`src/rtl/eth_gen_pkg.sv`:
```
// Shared types and constants for the MII/GMII receive frame generator.
// States, framing bytes, length limits and CRC-32 constants.
package eth_gen_pkg;

  typedef enum logic [2:0] {
    ST_IDLE,
    ST_PREAMBLE,
    ST_SFD,
    ST_HDR,
    ST_PAYLOAD,
    ST_PAD,
    ST_FCS,
    ST_IFG
  } state_t;

  localparam logic [7:0] PREAMBLE_BYTE = 8'h55;
  localparam logic [7:0] SFD_BYTE      = 8'hD5;

  localparam int PREAMBLE_BYTES = 7;
  localparam int MIN_PAYLOAD    = 46;
  localparam int MAX_PAYLOAD    = 1500;
  localparam int HDR_BYTES      = 14;
  localparam int FCS_BYTES      = 4;

  localparam logic [31:0] CRC_POLY_REFL = 32'hEDB88320;
  localparam logic [31:0] CRC_INIT      = 32'hFFFFFFFF;
  localparam logic [31:0] CRC_RESIDUE   = 32'hDEBB20E3;

  function automatic logic [15:0] clamp_len(
    input logic [15:0] len
  );
    return (len > 16'(MAX_PAYLOAD)) ?
      16'(MAX_PAYLOAD) : len;
  endfunction

endpackage

```
`src/rtl/mii_frame_gen_if.sv`:
```
// Request and PHY-side signals of the frame generator.
// master drives requests; slave is the generator itself.
interface mii_frame_gen_if #(
  parameter int DATA_W = 4,
  parameter int CNT_W  = 16
);
  logic              start;
  logic [47:0]       dst_mac;
  logic [47:0]       src_mac;
  logic [15:0]       eth_type;
  logic [15:0]       payload_len;
  logic [7:0]        seed;
  logic              err_inject;
  logic              phy_rx_dv;
  logic [DATA_W-1:0] phy_rxd;
  logic              phy_rx_er;
  logic              busy;
  logic              done;
  logic [CNT_W-1:0]  frame_cnt;

  modport master (
    output start, dst_mac, src_mac, eth_type,
    output payload_len, seed, err_inject,
    input  phy_rx_dv, phy_rxd, phy_rx_er,
    input  busy, done, frame_cnt
  );

  modport slave (
    input  start, dst_mac, src_mac, eth_type,
    input  payload_len, seed, err_inject,
    output phy_rx_dv, phy_rxd, phy_rx_er,
    output busy, done, frame_cnt
  );
endinterface

```
`src/rtl/crc32_d8.sv`:
```
// One-byte update of the reflected IEEE CRC-32 register.
// Purely combinational; data is consumed LSB first.
module crc32_d8
  import eth_gen_pkg::*;
(
  input  logic [31:0] crc_in,
  input  logic [7:0]  data,
  output logic [31:0] crc_out
);

  always_comb begin
    crc_out = crc_in;
    for (int i = 0; i < 8; i++) begin
      if (crc_out[0] ^ data[i])
        crc_out = (crc_out >> 1) ^ CRC_POLY_REFL;
      else
        crc_out = crc_out >> 1;
    end
  end

endmodule

```
`src/rtl/mii_frame_gen.sv`:
```
// MII/GMII receive frame generator (preamble..pad, FCS, IFG).
// FCS append enabled by defining MII_FRAME_GEN_FCS_EN.
module mii_frame_gen
  import eth_gen_pkg::*;
#(
  parameter int DATA_W    = 4,
  parameter int IFG_BYTES = 12,
  parameter int CNT_W     = 16
) (
  input logic           clk,
  input logic           reset,
  mii_frame_gen_if.slave bus
);

`ifdef MII_FRAME_GEN_FCS_EN
  localparam state_t DATA_END = ST_FCS;
`else
  localparam state_t DATA_END = ST_IFG;
`endif

  state_t            state;
  state_t            nxt;
  logic [15:0]       idx;
  logic [15:0]       eff_len;
  logic [15:0]       pad_len;
  logic [111:0]      hdr;
  logic [7:0]        seed_q;
  logic              err_q;
  logic              dv_q;
  logic [DATA_W-1:0] rxd_q;
  logic              er_q;
  logic              busy_q;
  logic              done_q;
  logic [CNT_W-1:0]  cnt_q;

  logic              byte_last;
  logic              at_end;
  logic              in_frame;
  logic [7:0]        cur_byte;
  logic [DATA_W-1:0] beat;
  logic [15:0]       len_c;
  logic [15:0]       pad_c;

`ifdef MII_FRAME_GEN_FCS_EN
  logic [31:0] crc_q;
  logic [31:0] crc_nxt;
`endif

  assign len_c = clamp_len(bus.payload_len);
  assign pad_c = (len_c >= 16'(MIN_PAYLOAD)) ?
    16'd0 : 16'(MIN_PAYLOAD) - len_c;

  assign in_frame = (state != ST_IDLE) &&
                    (state != ST_IFG);

  // Nibble mode: every byte spans two beats, low nibble first.
  generate
    if (DATA_W == 4) begin : g_mii
      logic nib;
      always_ff @(posedge clk or posedge reset) begin
        if (reset)
          nib <= 1'b0;
        else if (state == ST_IDLE)
          nib <= 1'b0;
        else
          nib <= ~nib;
      end
      assign byte_last = nib;
      assign beat = nib ? cur_byte[7:4] : cur_byte[3:0];
    end else begin : g_gmii
      assign byte_last = 1'b1;
      assign beat = cur_byte;
    end
  endgenerate

  always_comb begin
    cur_byte = 8'h00;
    at_end   = 1'b0;
    nxt      = state;
    unique case (state)
      ST_PREAMBLE: begin
        cur_byte = PREAMBLE_BYTE;
        at_end   = idx == 16'(PREAMBLE_BYTES - 1);
        nxt      = ST_SFD;
      end
      ST_SFD: begin
        cur_byte = SFD_BYTE;
        at_end   = 1'b1;
        nxt      = ST_HDR;
      end
      ST_HDR: begin
        cur_byte = hdr[111:104];
        at_end   = idx == 16'(HDR_BYTES - 1);
        nxt      = (eff_len == 16'd0) ? ST_PAD : ST_PAYLOAD;
      end
      ST_PAYLOAD: begin
        cur_byte = seed_q + idx[7:0];
        at_end   = idx == eff_len - 16'd1;
        nxt      = (pad_len != 16'd0) ? ST_PAD : DATA_END;
      end
      ST_PAD: begin
        at_end = idx == pad_len - 16'd1;
        nxt    = DATA_END;
      end
`ifdef MII_FRAME_GEN_FCS_EN
      ST_FCS: begin
        cur_byte = ~crc_q[7:0];
        at_end   = idx == 16'(FCS_BYTES - 1);
        nxt      = ST_IFG;
      end
`endif
      ST_IFG: begin
        at_end = idx == 16'(IFG_BYTES - 1);
        nxt    = ST_IDLE;
      end
      default: ;
    endcase
  end

  always_ff @(posedge clk or posedge reset) begin
    if (reset) begin
      state   <= ST_IDLE;
      idx     <= '0;
      eff_len <= '0;
      pad_len <= '0;
      hdr     <= '0;
      seed_q  <= '0;
      err_q   <= 1'b0;
      dv_q    <= 1'b0;
      rxd_q   <= '0;
      er_q    <= 1'b0;
      busy_q  <= 1'b0;
      done_q  <= 1'b0;
      cnt_q   <= '0;
    end else begin
      dv_q   <= in_frame;
      rxd_q  <= beat;
      er_q   <= err_q && (state == ST_PAYLOAD) &&
                (idx == 16'd0);
      done_q <= 1'b0;
      if (state == ST_IDLE) begin
        busy_q <= bus.start;
        if (bus.start) begin
          state   <= ST_PREAMBLE;
          idx     <= '0;
          eff_len <= len_c;
          pad_len <= pad_c;
          hdr     <= {bus.dst_mac, bus.src_mac, bus.eth_type};
          seed_q  <= bus.seed;
          err_q   <= bus.err_inject;
        end
      end else if (byte_last) begin
        if (state == ST_HDR)
          hdr <= {hdr[103:0], 8'h00};
        if (at_end) begin
          idx   <= '0;
          state <= nxt;
        end else begin
          idx <= idx + 16'd1;
        end
        if (state == ST_IFG && at_end) begin
          done_q <= 1'b1;
          cnt_q  <= cnt_q + CNT_W'(1);
        end
      end
    end
  end

`ifdef MII_FRAME_GEN_FCS_EN
  crc32_d8 u_crc (
    .crc_in  (crc_q),
    .data    (cur_byte),
    .crc_out (crc_nxt)
  );

  // FCS bytes are taken from the low end, so shift after each one.
  always_ff @(posedge clk or posedge reset) begin
    if (reset)
      crc_q <= CRC_INIT;
    else if (state == ST_IDLE && bus.start)
      crc_q <= CRC_INIT;
    else if (byte_last && (state == ST_HDR ||
             state == ST_PAYLOAD || state == ST_PAD))
      crc_q <= crc_nxt;
    else if (byte_last && state == ST_FCS)
      crc_q <= {8'h00, crc_q[31:8]};
  end
`endif

  assign bus.phy_rx_dv = dv_q;
  assign bus.phy_rxd   = rxd_q;
  assign bus.phy_rx_er = er_q;
  assign bus.busy      = busy_q;
  assign bus.done      = done_q;
  assign bus.frame_cnt = cnt_q;

endmodule
```
`src/flat_wrapper.sv`:
```
// flat-port wrapper written by rule: the top's interface ports become plain ports
module mii_frame_gen_flat import eth_gen_pkg::*;
#(
  parameter int DATA_W    = 4,
  parameter int IFG_BYTES = 12,
  parameter int CNT_W     = 16
)
  (clk, reset, bus_start, bus_dst_mac, bus_src_mac, bus_eth_type, bus_payload_len, bus_seed, bus_err_inject, bus_phy_rx_dv, bus_phy_rxd, bus_phy_rx_er, bus_busy, bus_done, bus_frame_cnt);
  mii_frame_gen_if #(.DATA_W(DATA_W), .CNT_W(CNT_W)) bus_i ();
  input logic clk;
  input logic reset;
  input wire logic [$bits(bus_i.start)-1:0] bus_start;
  input wire logic [$bits(bus_i.dst_mac)-1:0] bus_dst_mac;
  input wire logic [$bits(bus_i.src_mac)-1:0] bus_src_mac;
  input wire logic [$bits(bus_i.eth_type)-1:0] bus_eth_type;
  input wire logic [$bits(bus_i.payload_len)-1:0] bus_payload_len;
  input wire logic [$bits(bus_i.seed)-1:0] bus_seed;
  input wire logic [$bits(bus_i.err_inject)-1:0] bus_err_inject;
  output wire logic [$bits(bus_i.phy_rx_dv)-1:0] bus_phy_rx_dv;
  output wire logic [$bits(bus_i.phy_rxd)-1:0] bus_phy_rxd;
  output wire logic [$bits(bus_i.phy_rx_er)-1:0] bus_phy_rx_er;
  output wire logic [$bits(bus_i.busy)-1:0] bus_busy;
  output wire logic [$bits(bus_i.done)-1:0] bus_done;
  output wire logic [$bits(bus_i.frame_cnt)-1:0] bus_frame_cnt;
  assign bus_i.start = bus_start;
  assign bus_i.dst_mac = bus_dst_mac;
  assign bus_i.src_mac = bus_src_mac;
  assign bus_i.eth_type = bus_eth_type;
  assign bus_i.payload_len = bus_payload_len;
  assign bus_i.seed = bus_seed;
  assign bus_i.err_inject = bus_err_inject;
  assign bus_phy_rx_dv = bus_i.phy_rx_dv;
  assign bus_phy_rxd = bus_i.phy_rxd;
  assign bus_phy_rx_er = bus_i.phy_rx_er;
  assign bus_busy = bus_i.busy;
  assign bus_done = bus_i.done;
  assign bus_frame_cnt = bus_i.frame_cnt;
  mii_frame_gen #(.DATA_W(DATA_W), .IFG_BYTES(IFG_BYTES), .CNT_W(CNT_W)) u_core (.clk(clk), .reset(reset), .bus(bus_i));
endmodule
```
`config.mk`:
```
export PLATFORM = asap7
export DESIGN_NAME = mii_frame_gen_flat
export DESIGN_NICKNAME = d
export VERILOG_FILES = /design/src/rtl/eth_gen_pkg.sv /design/src/rtl/mii_frame_gen_if.sv /design/src/rtl/crc32_d8.sv /design/src/rtl/mii_frame_gen.sv /design/src/flat_wrapper.sv
export SDC_FILE = /design/constraint.sdc
export NUM_CORES = 1
export LEC_CHECK = 0
export BUFFER_PORTS_ARGS = -buffer_cell BUFx2_ASAP7_75t_R
export CELL_PAD_IN_SITES_DETAIL_PLACEMENT = 1
export CELL_PAD_IN_SITES_GLOBAL_PLACEMENT = 1
export CORE_MARGIN = 1
export CORE_UTILIZATION = 51
export CORNER = TC
export DETAILED_ROUTE_END_ITERATION = 6
export GPL_ROUTABILITY_DRIVEN = 0
export PLACE_DENSITY = 0.93
export SLEW_MARGIN = 30
export SYNTH_ARGS = -nofsm -noshare
export SYNTH_HDL_FRONTEND = slang
export SYNTH_SLANG_ARGS = --single-unit
export TNS_END_PERCENT = 20
```
`constraint.sdc`:
```
# times in ps, capacitances in fF
create_clock -name clk -period 1105 [get_ports clk]
set_input_delay 55.25 -clock clk [delete_from_list [all_inputs] [get_ports clk]]
set_output_delay 55.25 -clock clk [all_outputs]
set_load 1 [all_outputs]
```
* Word level (Yosys, flattened, before mapping)
Index checks and enable logic that the tools add are counted.
Storage, ports and cells: register bits 197, bits of input ports 140, output and inout port bits 24, logic and storage cells 79
Cells by class: $add $sub $neg 6, $lt $le $gt $ge 2, eq/ne operators 13, mux-type cells 24, bitwise operators 2, reduce and logical (&&, ||, !) cells 18
Operator list (number):
- 2-to-1 mux 112 bit | 4
- 2-to-1 mux 16 bit | 6
- adder 16 x 1 -> 16 bit (second input constant) | 2
- equality test 16 bit | 2
- equality test 16 x 4 -> 1 bit (second input constant) | 2
- zero test 16 bit | 2
- one-hot mux 8 bit (4 select lines) | 1
- subtractor 16 x 1 -> 16 bit (second input constant) | 2
- one-hot mux 3 bit (6 select lines) | 1
- equality test 16 x 3 -> 1 bit (second input constant) | 1
- >= comparator 16 x 6 -> 1 bit (second input constant) | 1
- greater-than comparator 16 x 11 -> 1 bit (second input constant) | 1
- nonzero test 16 bit | 1
- subtractor 6 x 16 -> 16 bit (first input constant) | 1
- 2-to-1 mux 3 bit | 4
- equality test 3 bit (second input constant) | 3
- adder 8 bit | 1
- nonzero test 7 bit | 1
- equality test 3 x 2 -> 1 bit (second input constant) | 2
- one-hot mux 1 bit (6 select lines) | 1
- AND reduction 3 bit | 2
- nonzero test 2 bit | 3
- 2-to-1 mux 1 bit | 5
- logical AND 1 bit | 4
- other kinds (10) | 12

* Logic depth before layout (Yosys ltp)
Gate-level depths: netlist of the first run.
depth after elaboration 7, mapped depth 15, gate-level depth less buffers 14

* Least setup slack after synthesis of the first run
No wires, ideal clock.
kind reg2reg, start reg u_core.pad_len[0], end reg u_core.cnt_q[14], in the netlist u_core.bus.frame_cnt[14], library setup time 27.3 ps, arrival 482.9 ps, data required time 1077.7 ps, slack 594.8 ps, cell stages (with the launch flop) 12, buffers on the path 1, clock period less this slack 510.2 ps, path through DFFASRHQNx1 AND4x2 AND5x2 AOI21x1 OR3x1 OR3x1 AO32x1 OR5x1 OR3x2 BUFx6f OR4x1 AOI22x1
On the way: cells in the longest elaborated chain, start to end 5
RTL lines:
- from (decl) | RTL line mii_frame_gen.sv:25 | logic [15:0] pad_len;
- from (signal assigned) | RTL line mii_frame_gen.sv:147 | pad_len <= pad_c;
- subtractor 16 x 1 -> 16 bit | RTL line mii_frame_gen.sv:102 | at_end = idx == pad_len - 16'd1;
- equality test 16 bit | RTL line mii_frame_gen.sv:102
- one-hot mux 1 bit (6 select lines) | RTL line mii_frame_gen.sv:80 | unique case (state)
- logical AND 1 bit | RTL line mii_frame_gen.sv:161 | if (state == ST_IFG && at_end) begin
- AND reduction 3 bit (no line)
- to (signal assigned) | RTL line mii_frame_gen.sv:163 | cnt_q <= cnt_q + CNT_W'(1);
- to (decl) | RTL line mii_frame_gen.sv:34 | logic [CNT_W-1:0] cnt_q;
No other way between the ends. A chain may end at the register's enable or synchronous reset.

* Worst setup path in the final report of the first run
start reg u_core.state[0], end reg u_core.cnt_q[5], in the netlist u_core.bus.frame_cnt[5]
On the way: cells in the longest elaborated chain, start to end 4, elaborated cells between the ends (all ways) 11, classes of those cells eq/ne: 6; mux: 1; bitwise: 1; reduce/logical: 3
RTL lines:
- from (decl) | RTL line mii_frame_gen.sv:21 | state_t state;
- from (signal assigned) | RTL line mii_frame_gen.sv:157 | state <= nxt;
- equality test 3 bit (tied with other cells) | RTL line mii_frame_gen.sv:80, mii_frame_gen.sv:161
- one-hot mux 1 bit (6 select lines) | RTL line mii_frame_gen.sv:80
- logical AND 1 bit | RTL line mii_frame_gen.sv:161
- AND reduction 3 bit (no line) (*)
Every way passes the cells marked *; elsewhere a longest branch is shown, timed or not.

==> results of run 1 <==
[metal layers]
layer	share of wire, %	vias up	GRT usage [%]
M7	0	-	0
M6	0	0	0
M5	3.6	0	3.33
M4	10	108	3.19
M3	52	767	23.5
M2	34	6358	25.2
M1	-	3985	-
[power groups by stage]
stage               logic [W]  registers (W)  clock network, W
detailed placement   0.000437       0.000359                 0
floorplan            0.000416       0.000338                 0
global placement     0.000428       0.000357                 0
CTS                  0.000439       0.000355          0.000152
global route         0.000477       0.000360          0.000158
finish               0.000455       0.000356          0.000151
[metrics by stage]
| step | area, um^2 | utilization [%] | power (W) |
|---|---|---|---|
| 3_5_place_dp | 170 | 58.1 | 0.000795 |
| 2_1_floorplan | 159 | - | 0.000754 |
| 6_report | 178 | 61.1 | 0.000963 |
| 5_1_grt | 178 | 61.1 | 0.000994 |
| 3_3_place_gp | 169 | 58.0 | 0.000785 |
| 4_1_cts | 176 | 60.2 | 0.000946 |
[worst max-delay path, stage by stage (launching register included)]
cell	delay [ps]
DFFASRHQNx1	116
INVx1	93
AND5x2	57
AOI21x1	32
OR3x1	56
OR3x1	34
AO32x1	31
OR5x1	56
OR3x2	65
OR4x2	53
XNOR2x2	30
[cells in the final DEF, fill, tap and decap left out, drive strengths merged, types with 9 or more instances in the layout]
master / instances
OR4: 16
AND2: 17
OA21: 38
INV: 86
DFFASRHQN: 182
XOR2: 9
OR2: 10
NAND2: 121
AND3: 28
AOI21: 111
NOR2: 14
AND4: 14
OA211: 109
BUF: 220
AO32: 12
OAI21: 16
AO21: 37
TIEHI: 182
OR3: 40
XNOR2: 29
[final timing paths]
check	from	endpoint	slack, ps	cells after the start
max reg2reg	u_core.state[0]$_DFFE_PP0P_	u_core.bus.frame_cnt[5]$_DFFE_PP0P_	451	10
max	u_core.state[0]$_DFFE_PP0P_	u_core.bus.frame_cnt[5]$_DFFE_PP0P_	451	10
min in group asynchronous	reset	u_core.bus.frame_cnt[11]$_DFFE_PP0P_	18	5
max in group asynchronous	reset	u_core.hdr[29]$_DFFE_PP0P_	908	7
min	bus_eth_type[3]	u_core.hdr[3]$_DFFE_PP0P_	6	3
min reg2reg	u_core.hdr[82]$_DFFE_PP0P_	u_core.hdr[82]$_DFFE_PP0P_	57	1
[cell type report]
cell class | count | area (um^2) | share of cell area [%]
Sequential cell | 182 | 69.0 | 38.7
Inverter | 76 | 3.41 | 1.91
Tap cell | 126 | 3.67 | 2.06
Multi-Input combinational cell | 666 | 72.7 | 40.7
Clock inverter | 10 | 0.889 | 0.498
Clock buffer | 21 | 3.89 | 2.18
Timing Repair Buffer | 199 | 16.9 | 9.48
Tie cell | 182 | 7.96 | 4.46
[kinds of logic (layout without fill, tap and decap cells)]
logic type / after synthesis / count (layout) / synth area share [%]
AO/OA/AOI/OAI: 345 / 345 / 26.0
flip-flops: 182 / 182 / 45.5
buffers and inverters: 156 / 306 / 6.48
AND/OR/NAND/NOR: 277 / 277 / 17.1
other: 1 / 182 / 0.0289
XOR/XNOR: 38 / 38 / 4.03
adder cells (fa/ha/maj): 6 / 6 / 0.808
[registers in the layout, indices dropped and copies added (netlist names)]
name and count:
u_core.eff_len 11, u_core.err_q 1, u_core.bus.phy_rx_dv 1, u_core.bus.phy_rxd 4
u_core.bus.phy_rx_er 1, u_core.bus.frame_cnt 16, u_core.byte_last 1, u_core.seed_q 8
u_core.bus.busy 1, u_core.pad_len 6, u_core.state 3, u_core.bus.done 1
u_core.idx 16, u_core.hdr 112
==> results_dict.tcl, run 1 <==
set metrics [dict create \
    synthTopCellsByArea "DFFASRHQNx1 46%, AOI21x1 8.5%, OA211x2 8.4%" \
    place_ws_ps 470 \
    via_count 11200 \
    dr.pass1.iters 4 \
    syn-cell-area_um2 152 \
    antenna_left 0 \
    start_util_pct 51.9 \
    crit_fanout 18 \
    irDropWorstVdd_mv 2.44 \
    syn2layout_area_growth_pct 17.7 \
    combPwrFrac_pct 47.3 \
    grt_pass1_vias 10500 \
    netSwitchingPower_w 0.000389 \
    fin_nets 1470 \
    io_pins 164 \
    finClkSkew_ps 6.41 \
    powerDensity_mw_per_mm2 5390 \
    p_leak_nw 134 \
    final_hold_viol_count 0 \
    wl_m4_um 357 \
    status "finished clean" \
    overflow 0 \
    root_buffer "BUFx4" \
    crit_path_end_kind "flip-flop" \
    synth_cell_types 45 \
    layout_setup_ws_ps 451 \
    clock_path_buffers 2 \
    cts_hold_buf 19 \
    maxSlewHeadroom_pct 35.2 \
    finalCritPeriodShare_pct 59.2 \
    slew_viol_final 0 \
    dieArea_um2 370 \
    dp.cells 1402 \
    hpwl_mm 2.40 \
    drc 0 \
    setup_violations 0 \
    ctsResizeCount 0 \
    yosysSeqAreaShare_pct 45.5 \
    synth_most_common_cell "DFFASRHQNx1" \
    fp-row-count 63 \
    period_minus_slack_ps 654 \
    pwr-share-seq_pct 37.0 \
    cts_setup_buffers 0 \
    ys.flop_type "DFFASRHQNx1" \
    worst_slew_pin_slew_ps 207 \
    grt_max_degree 224 \
    die_h_um 19.2 \
    fin_setup_tns_ps 0 \
    grt_pass1_wl_mm 5.37 \
    cp_data_arrival_time_ps 722 \
    cap_violations 0 \
    drive_gt1_share_pct 34.3 \
    antennaDiodeCount 0 \
    worstSkewPairLatency_ps 89 \
    hold_path_class "in -> reg" \
    cts_made_buffers 17 \
    synth_common_cells "182 x DFFASRHQNx1, 121 x NAND2x1, 111 x AOI21x1" \
    num-fill-cells 2047 \
    cp-start-kind "flip-flop" \
    wl_mm 3.49 \
    cp.required_ps 1173 \
    die_x_um 19.2 \
    clk_pin_slew_ps 20 \
    wl_per_cell_um 2.39 \
    async_flop_share_pct 100 \
    intPower_w 0.000574 \
    cts_max_level 4 \
    max_freq_mhz 1530 \
    wl_m2_mm 1.18 \
    drt_iter0_drc 416 \
    vias_per_cell 7.67 \
    core_um2 292 \
    m3_length_mm 1.82 \
    portBuffers 163 \
    yosysWarnings 1 \
    criticalPathCategory "reg -> reg" \
    stdcell_count 1462 \
    synth.ff_latch_count 182 \
    syn_inst 1005 \
    cts_tree "built" \
    swShare_pct 40.4 \
    track_usage_pct 11.3 \
    clockPowerShare_pct 15.7 \
    clock-sinks 182 \
    synth_top_area_share_pct 45.5 \
    avgSynthCellArea_um2 0.151 \
    rsz0062_at_grt "false" \
    synth_top_area_cell "DFFASRHQNx1" \
    hold_slack_ps 5.76 \
]
Note: power is estimated with default switching activity, not from simulation.
==> inputs of run 2 (changes only) <==
--- a/config.mk
+++ b/config.mk
@@ -9,11 +9,11 @@
 export CELL_PAD_IN_SITES_DETAIL_PLACEMENT = 1
 export CELL_PAD_IN_SITES_GLOBAL_PLACEMENT = 1
 export CORE_MARGIN = 1
-export CORE_UTILIZATION = 51
+export CORE_UTILIZATION = 47
 export CORNER = TC
 export DETAILED_ROUTE_END_ITERATION = 6
 export GPL_ROUTABILITY_DRIVEN = 0
-export PLACE_DENSITY = 0.93
+export PLACE_DENSITY = 0.88
 export SLEW_MARGIN = 30
 export SYNTH_ARGS = -nofsm -noshare
 export SYNTH_HDL_FRONTEND = slang
==> constraint.sdc (replaced) <==
# times in ps, capacitances in fF
create_clock -name clk -period 628 [get_ports clk]
set_input_delay 31.4 -clock clk [delete_from_list [all_inputs] [get_ports clk]]
set_output_delay 31.4 -clock clk [all_outputs]
set_load 1 [all_outputs]
==> results_dict.tcl, run 2 (synthesis results as in run 1) <==
set metrics [dict create \
    dr.pass1.iters 4 \
    drive_gt1_share_pct 44.0 \
    die_h_um 20.0 \
    cp-start-kind "flip-flop" \
    clock-sinks 182 \
    portBuffers 163 \
    hold_slack_ps 3.63 \
    period_minus_slack_ps 561 \
    grt_max_degree 148 \
    irDropWorstVdd_mv 3.85 \
    powerDensity_mw_per_mm2 9290 \
    root_buffer "BUFx4" \
    maxSlewHeadroom_pct 43.0 \
    mostFrequentLayoutCells "410 x BUFx2, 182 x DFFASRHQNx1, 182 x TIEHIx1" \
    core_um2 319 \
    cp.required_ps 696 \
    wl_mm 5.11 \
    fp-row-count 66 \
    io_pins 164 \
    finalCritPeriodShare_pct 89.3 \
    r2r_start "u_core.pad_len[0]$_DFFE_PP0P_" \
    hold_path_class "in -> reg" \
    worst_slew_pin_slew_ps 182 \
    clock_path_buffers 2 \
    status "finished clean" \
    drt_iter0_drc 556 \
    wl_per_cell_um 3.00 \
    grt_pass1_vias 12100 \
    p_leak_nw 150 \
    setup_violations 0 \
    drc 0 \
    cts_made_buffers 17 \
    vias_per_cell 7.90 \
    cap_violations 0 \
    max_flop_register "u_core.hdr" \
    criticalPathCategory "reg -> reg" \
    track_usage_pct 13.2 \
    fin_nets 1700 \
    via_count 13400 \
    rsz0062_at_grt "false" \
    fin_setup_tns_ps 0 \
    dieArea_um2 398 \
    grt_pass1_wl_mm 6.68 \
    syn2layout_area_growth_pct 29.1 \
    worstSkewPairLatency_ps 91 \
    largest_register_ffs 112 \
    clk_pin_slew_ps 20 \
    cts_max_level 4 \
    antennaDiodeCount 0 \
    slew_viol_final 0 \
    min_from "bus_src_mac[31]" \
    cts_tree "built" \
    antenna_left 0 \
    overflow 0 \
    max_freq_mhz 1780 \
    die_x_um 20.0 \
    final_common_cell "BUFx2" \
    startpoint "u_core.pad_len[0]$_DFFE_PP0P_" \
    start_util_pct 47.4 \
    crit_fanout 15 \
    crit_path_end_kind "flip-flop" \
    cp_data_arrival_time_ps 629 \
    final_hold_viol_count 0 \
    hpwl_mm 2.47 \
    finClkSkew_ps 8.04 \
    power_w 0.00182 \
    cts_setup_buffers 0 \
]
run 2: cell types whose count changed in the layout (fill, tap and decap cells not counted):
| cell | delta |
|---|---|
| BUFx10 | -2 |
| BUFx6f | -1 |
| CKINVDCx5p33 | +2 |
| BUFx24 | -2 |
| INVx5 | +4 |
| INVx3 | -3 |
| INVx4 | -2 |
| BUFx2 | +222 |
| BUFx16f | +2 |
| BUFx3 | +11 |
run 2: area by class of cell:
| class | instances | area (um^2) |
|---|---|---|
| repair buffers | 429 | 33.4 |
| fillers | 2317 | 124 |
| multi-input cells | 666 | 72.7 |
| flip-flops and latches | 182 | 69.0 |
| clock buffers | 21 | 3.76 |
| tie cells | 182 | 7.96 |
| well taps | 132 | 3.85 |
| inverters | 76 | 3.41 |
| clock inverters | 11 | 1.55 |
run 2: stage by stage:
step | instance area (um^2) | util (%) | worst slack, ps | instances
after detailed placement | 170 | 53.3 | 80.0 | 1417
after global routing | 196 | 61.2 | 54.1 | 1699
after global placement | 170 | 53.3 | 89.2 | 1417
final | 196 | 61.2 | 67.3 | 1699
after floorplan | 159 | - | 99.4 | 1186
after CTS | 193 | 60.4 | 70.7 | 1685
run 2: critical path, stage by stage, from the launching register on:
cell and delay [ps]:
DFFASRHQNx1 78, AND4x2 57, AND5x2 47, AOI21x1 32, OR3x1 55, OR3x1 32
AO32x1 30, OR5x1 54, OR3x2 64, OR4x2 54, XNOR2x2 30
run 2: timing repair:
action | 4_1_cts | 5_1_grt
gates resized for setup | 0 | 0
hold endpoints to repair | 207 | 26
setup endpoints to repair | 0 | 0
hold buffers | 236 | 8
run 2: routing by layer:
layer	vias to the layer above	wire, um	GRT usage, %
M1	4446	-	-
M2	7501	1490	26.8
M3	1299	2770	29.6
M4	169	618	3.71
M5	2	229	3.85
M6	0	0	0
M7	-	0	0
run 2: power by group:
part	leakage (nW)	switching, W	internal [W]
logic	110	0.000505	0.000399
registers	32.4	0.000124	0.000507
clock network	6.88	0.000150	0.000132
total	150	0.000779	0.00104
run 2: final timing paths:
check                                                 endpoint  slack, ps  depth (start not counted)
setup reg to reg           u_core.bus.frame_cnt[5]$_DFFE_PP0P_         67                         10
setup / recovery           u_core.bus.frame_cnt[5]$_DFFE_PP0P_         67                         10
hold reg to reg                     u_core.hdr[91]$_DFFE_PP0P_         57                          1
hold / removal                      u_core.hdr[47]$_DFFE_PP0P_          4                          5
min in group asynchronous          u_core.hdr[110]$_DFFE_PP0P_         17                          6
max in group asynchronous           u_core.hdr[53]$_DFFE_PP0P_        486                          7
==> inputs of run 3 (changes only) <==
--- a/config.mk
+++ b/config.mk
@@ -5,15 +5,15 @@
 export SDC_FILE = /design/constraint.sdc
 export NUM_CORES = 1
 export LEC_CHECK = 0
-export BUFFER_PORTS_ARGS = -buffer_cell BUFx2_ASAP7_75t_R
 export CELL_PAD_IN_SITES_DETAIL_PLACEMENT = 1
 export CELL_PAD_IN_SITES_GLOBAL_PLACEMENT = 1
 export CORE_MARGIN = 1
 export CORE_UTILIZATION = 47
 export CORNER = TC
 export DETAILED_ROUTE_END_ITERATION = 6
+export DONT_BUFFER_PORTS = 1
 export GPL_ROUTABILITY_DRIVEN = 0
-export PLACE_DENSITY = 0.88
+export PLACE_DENSITY = 0.85
 export SLEW_MARGIN = 30
 export SYNTH_ARGS = -nofsm -noshare
 export SYNTH_HDL_FRONTEND = slang
==> constraint.sdc (replaced) <==
# times in ps, capacitances in fF
create_clock -name clk -period 455 [get_ports clk]
set_input_delay 22.75 -clock clk [delete_from_list [all_inputs] [get_ports clk]]
set_output_delay 22.75 -clock clk [all_outputs]
set_load 1 [all_outputs]
==> results_dict.tcl, run 3 (synthesis results as in run 1) <==
set metrics [dict create \
    status "finished with violations" \
    violations "negative hold slack, negative setup slack" \
    path_delay_family "simple AND/OR/NAND/NOR gates" \
    setup_violations 84 \
    max_flop_register "u_core.hdr" \
    path_cells "BUFx3 > AND5x2 > AOI21x1 > BUFx3 > OR4x1 > OA21x2 > OR4x1 > OR4x2 > OR3x2 > OR4x2 > XNOR2x2" \
    place_area_um2 164 \
    die_x_um 20.0 \
    wl_per_cell_um 3.05 \
    powerDensity_mw_per_mm2 13600 \
    r2r_setup_slack_ps -38 \
    syn2layout_area_growth_pct 34.7 \
    num-fill-cells 2308 \
    criticalPathCategory "reg -> reg" \
    crit_path_end_kind "flip-flop" \
    drt_iter0_drc 335 \
    max_stage_delay_ps 73 \
    hpwl_mm 2.49 \
    start_util_pct 47.4 \
    dr.pass1.iters 6 \
    io_pins 164 \
    crit_buf_inv 2 \
    clock_path_buffers 2 \
    finalCritPeriodShare_pct 108 \
    hold_slack_ps -1.51 \
    final_common_cell "BUFx2" \
    fp-row-count 66 \
    max_freq_mhz 2030 \
    intPower_w 0.00161 \
    combPwrFrac_pct 54.8 \
    final_hold_viol_count 2 \
    crit_fanout 7 \
    largest_register_ffs 112 \
    cts_made_buffers 17 \
    seq_area_um2 69.0 \
    maxSlewHeadroom_pct 46.7 \
    rsz0062_at_grt "true" \
    cpMaxStageDelayCell "DFFASRHQNx1" \
    multi_input_area_um2 73.5 \
    drc 0 \
    dieArea_um2 398 \
    cp-start-kind "flip-flop" \
    period_minus_slack_ps 493 \
    hold_path_class "in -> reg" \
    portBuffers 0 \
    clock-sinks 182 \
    antenna_left 0 \
    fin_area_um2 204 \
    fin_setup_tns_ps -1354 \
    finClkSkew_ps 15.4 \
    drive_gt1_share_pct 47.6 \
    wl_mm 5.46 \
    cts_max_level 4 \
    mostFrequentLayoutCells "434 x BUFx2, 182 x DFFASRHQNx1, 182 x TIEHIx1" \
    track_usage_pct 13.3 \
    via_count 14100 \
    layout_setup_ws_ps -37.8 \
    cts_tree "built" \
    die_h_um 20.0 \
    fin_util_pct 63.9 \
    slew_viol_final 0 \
    grt_max_degree 146 \
    clk_pin_slew_ps 23 \
    vias_per_cell 7.89 \
    cp_data_arrival_time_ps 567 \
    place_ws_ps -41.9 \
    pwr-share-seq_pct 31.1 \
    core_um2 319 \
    swShare_pct 41.9 \
    p_leak_nw 175 \
    worstSkewPairLatency_ps 97 \
    cap_violations 0 \
    grt_pass1_vias 11800 \
    cp.required_ps 529 \
    clockPowerShare_pct 14.2 \
    worst_slew_pin_slew_ps 170 \
    antennaDiodeCount 0 \
    grt_pass1_wl_mm 6.74 \
    netSwitchingPower_w 0.00116 \
    root_buffer "BUFx4" \
    fin_nets 1791 \
    irDropWorstVdd_mv 5.35 \
    overflow 0 \
]
run 3: changes by cell type in the layout (fill, tap and decap cells not counted), sizes merged:
cell	before	now
BUF	450	539
INV	85	86
OR3	40	41
run 3: stage by stage:
stage	total power [W]	std cells	hold WS, ps
2_1_floorplan	0.00183	1186	32.8
3_3_place_gp	0.00195	1305	28.9
3_5_place_dp	0.00198	1307	25.2
4_1_cts	0.00252	1621	-60.6
5_1_grt	0.00281	1790	-1.39
6_report	0.00277	1790	-1.51
run 3: worst paths after layout:
| kind | start | endpoint | cells after the start |
|---|---|---|---|
| setup / recovery | u_core.state[1]$_DFFE_PP0P_ | u_core.bus.frame_cnt[5]$_DFFE_PP0P_ | 11 |
| hold / removal | bus_seed[5] | u_core.seed_q[5]$_DFFE_PP0P_ | 5 |
| setup reg to reg | u_core.state[1]$_DFFE_PP0P_ | u_core.bus.frame_cnt[5]$_DFFE_PP0P_ | 11 |
| hold reg to reg | u_core.hdr[12]$_DFFE_PP0P_ | u_core.hdr[12]$_DFFE_PP0P_ | 1 |
| max in group asynchronous | reset | u_core.idx[8]$_DFFE_PP0P_ | 7 |
| min in group asynchronous | reset | u_core.hdr[72]$_DFFE_PP0P_ | 6 |
run 3: power by group through the flow:
| stage | clock, W | sequential [W] | combinational [W] |
|---|---|---|---|
| floorplan | 0 | 0.000818 | 0.00101 |
| global placement | 0 | 0.000841 | 0.00111 |
| detailed placement | 0 | 0.000844 | 0.00114 |
| CTS | 0.000378 | 0.000833 | 0.00131 |
| global route | 0.000401 | 0.000862 | 0.00155 |
| finish | 0.000393 | 0.000859 | 0.00152 |
run 3: layout make-up:
cell class | instances | area share [%]
repair buffers | 519 | 20.1
multi-input cells | 667 | 36.0
well taps | 132 | 1.89
tie cells | 182 | 3.90
clock buffers | 20 | 1.87
inverters | 76 | 1.69
flip-flops and latches | 182 | 33.8
clock inverters | 12 | 0.757
run 3: layer usage:
layer | wire, um | track usage (%) | vias to the layer above
M2 | 1600 | 27.8 | 7698
M3 | 2960 | 29.9 | 1616
M7 | 0 | 0 | -
M4 | 702 | 3.51 | 175
M1 | - | - | 4627
M5 | 201 | 3.39 | 0
M6 | 0 | 0 | 0
run 3: what timing repair did:
item / CTS / global route
pin swaps: 20 / 10
gates cloned: 1 / 1
setup buffers: 10 / 6
endpoints found under the setup margin: 33 / 84
hold buffers: 271 / 163
hold endpoints to repair: 224 / 77
run 3: worst reg2reg max path, stage delays in order, from the launching register on:
cell,delay [ps]
DFFASRHQNx1,73
BUFx3,32
AND5x2,43
AOI21x1,21
BUFx3,28
OR4x1,38
OA21x2,21
OR4x1,34
OR4x2,50
OR3x2,50
OR4x2,52
XNOR2x2,30
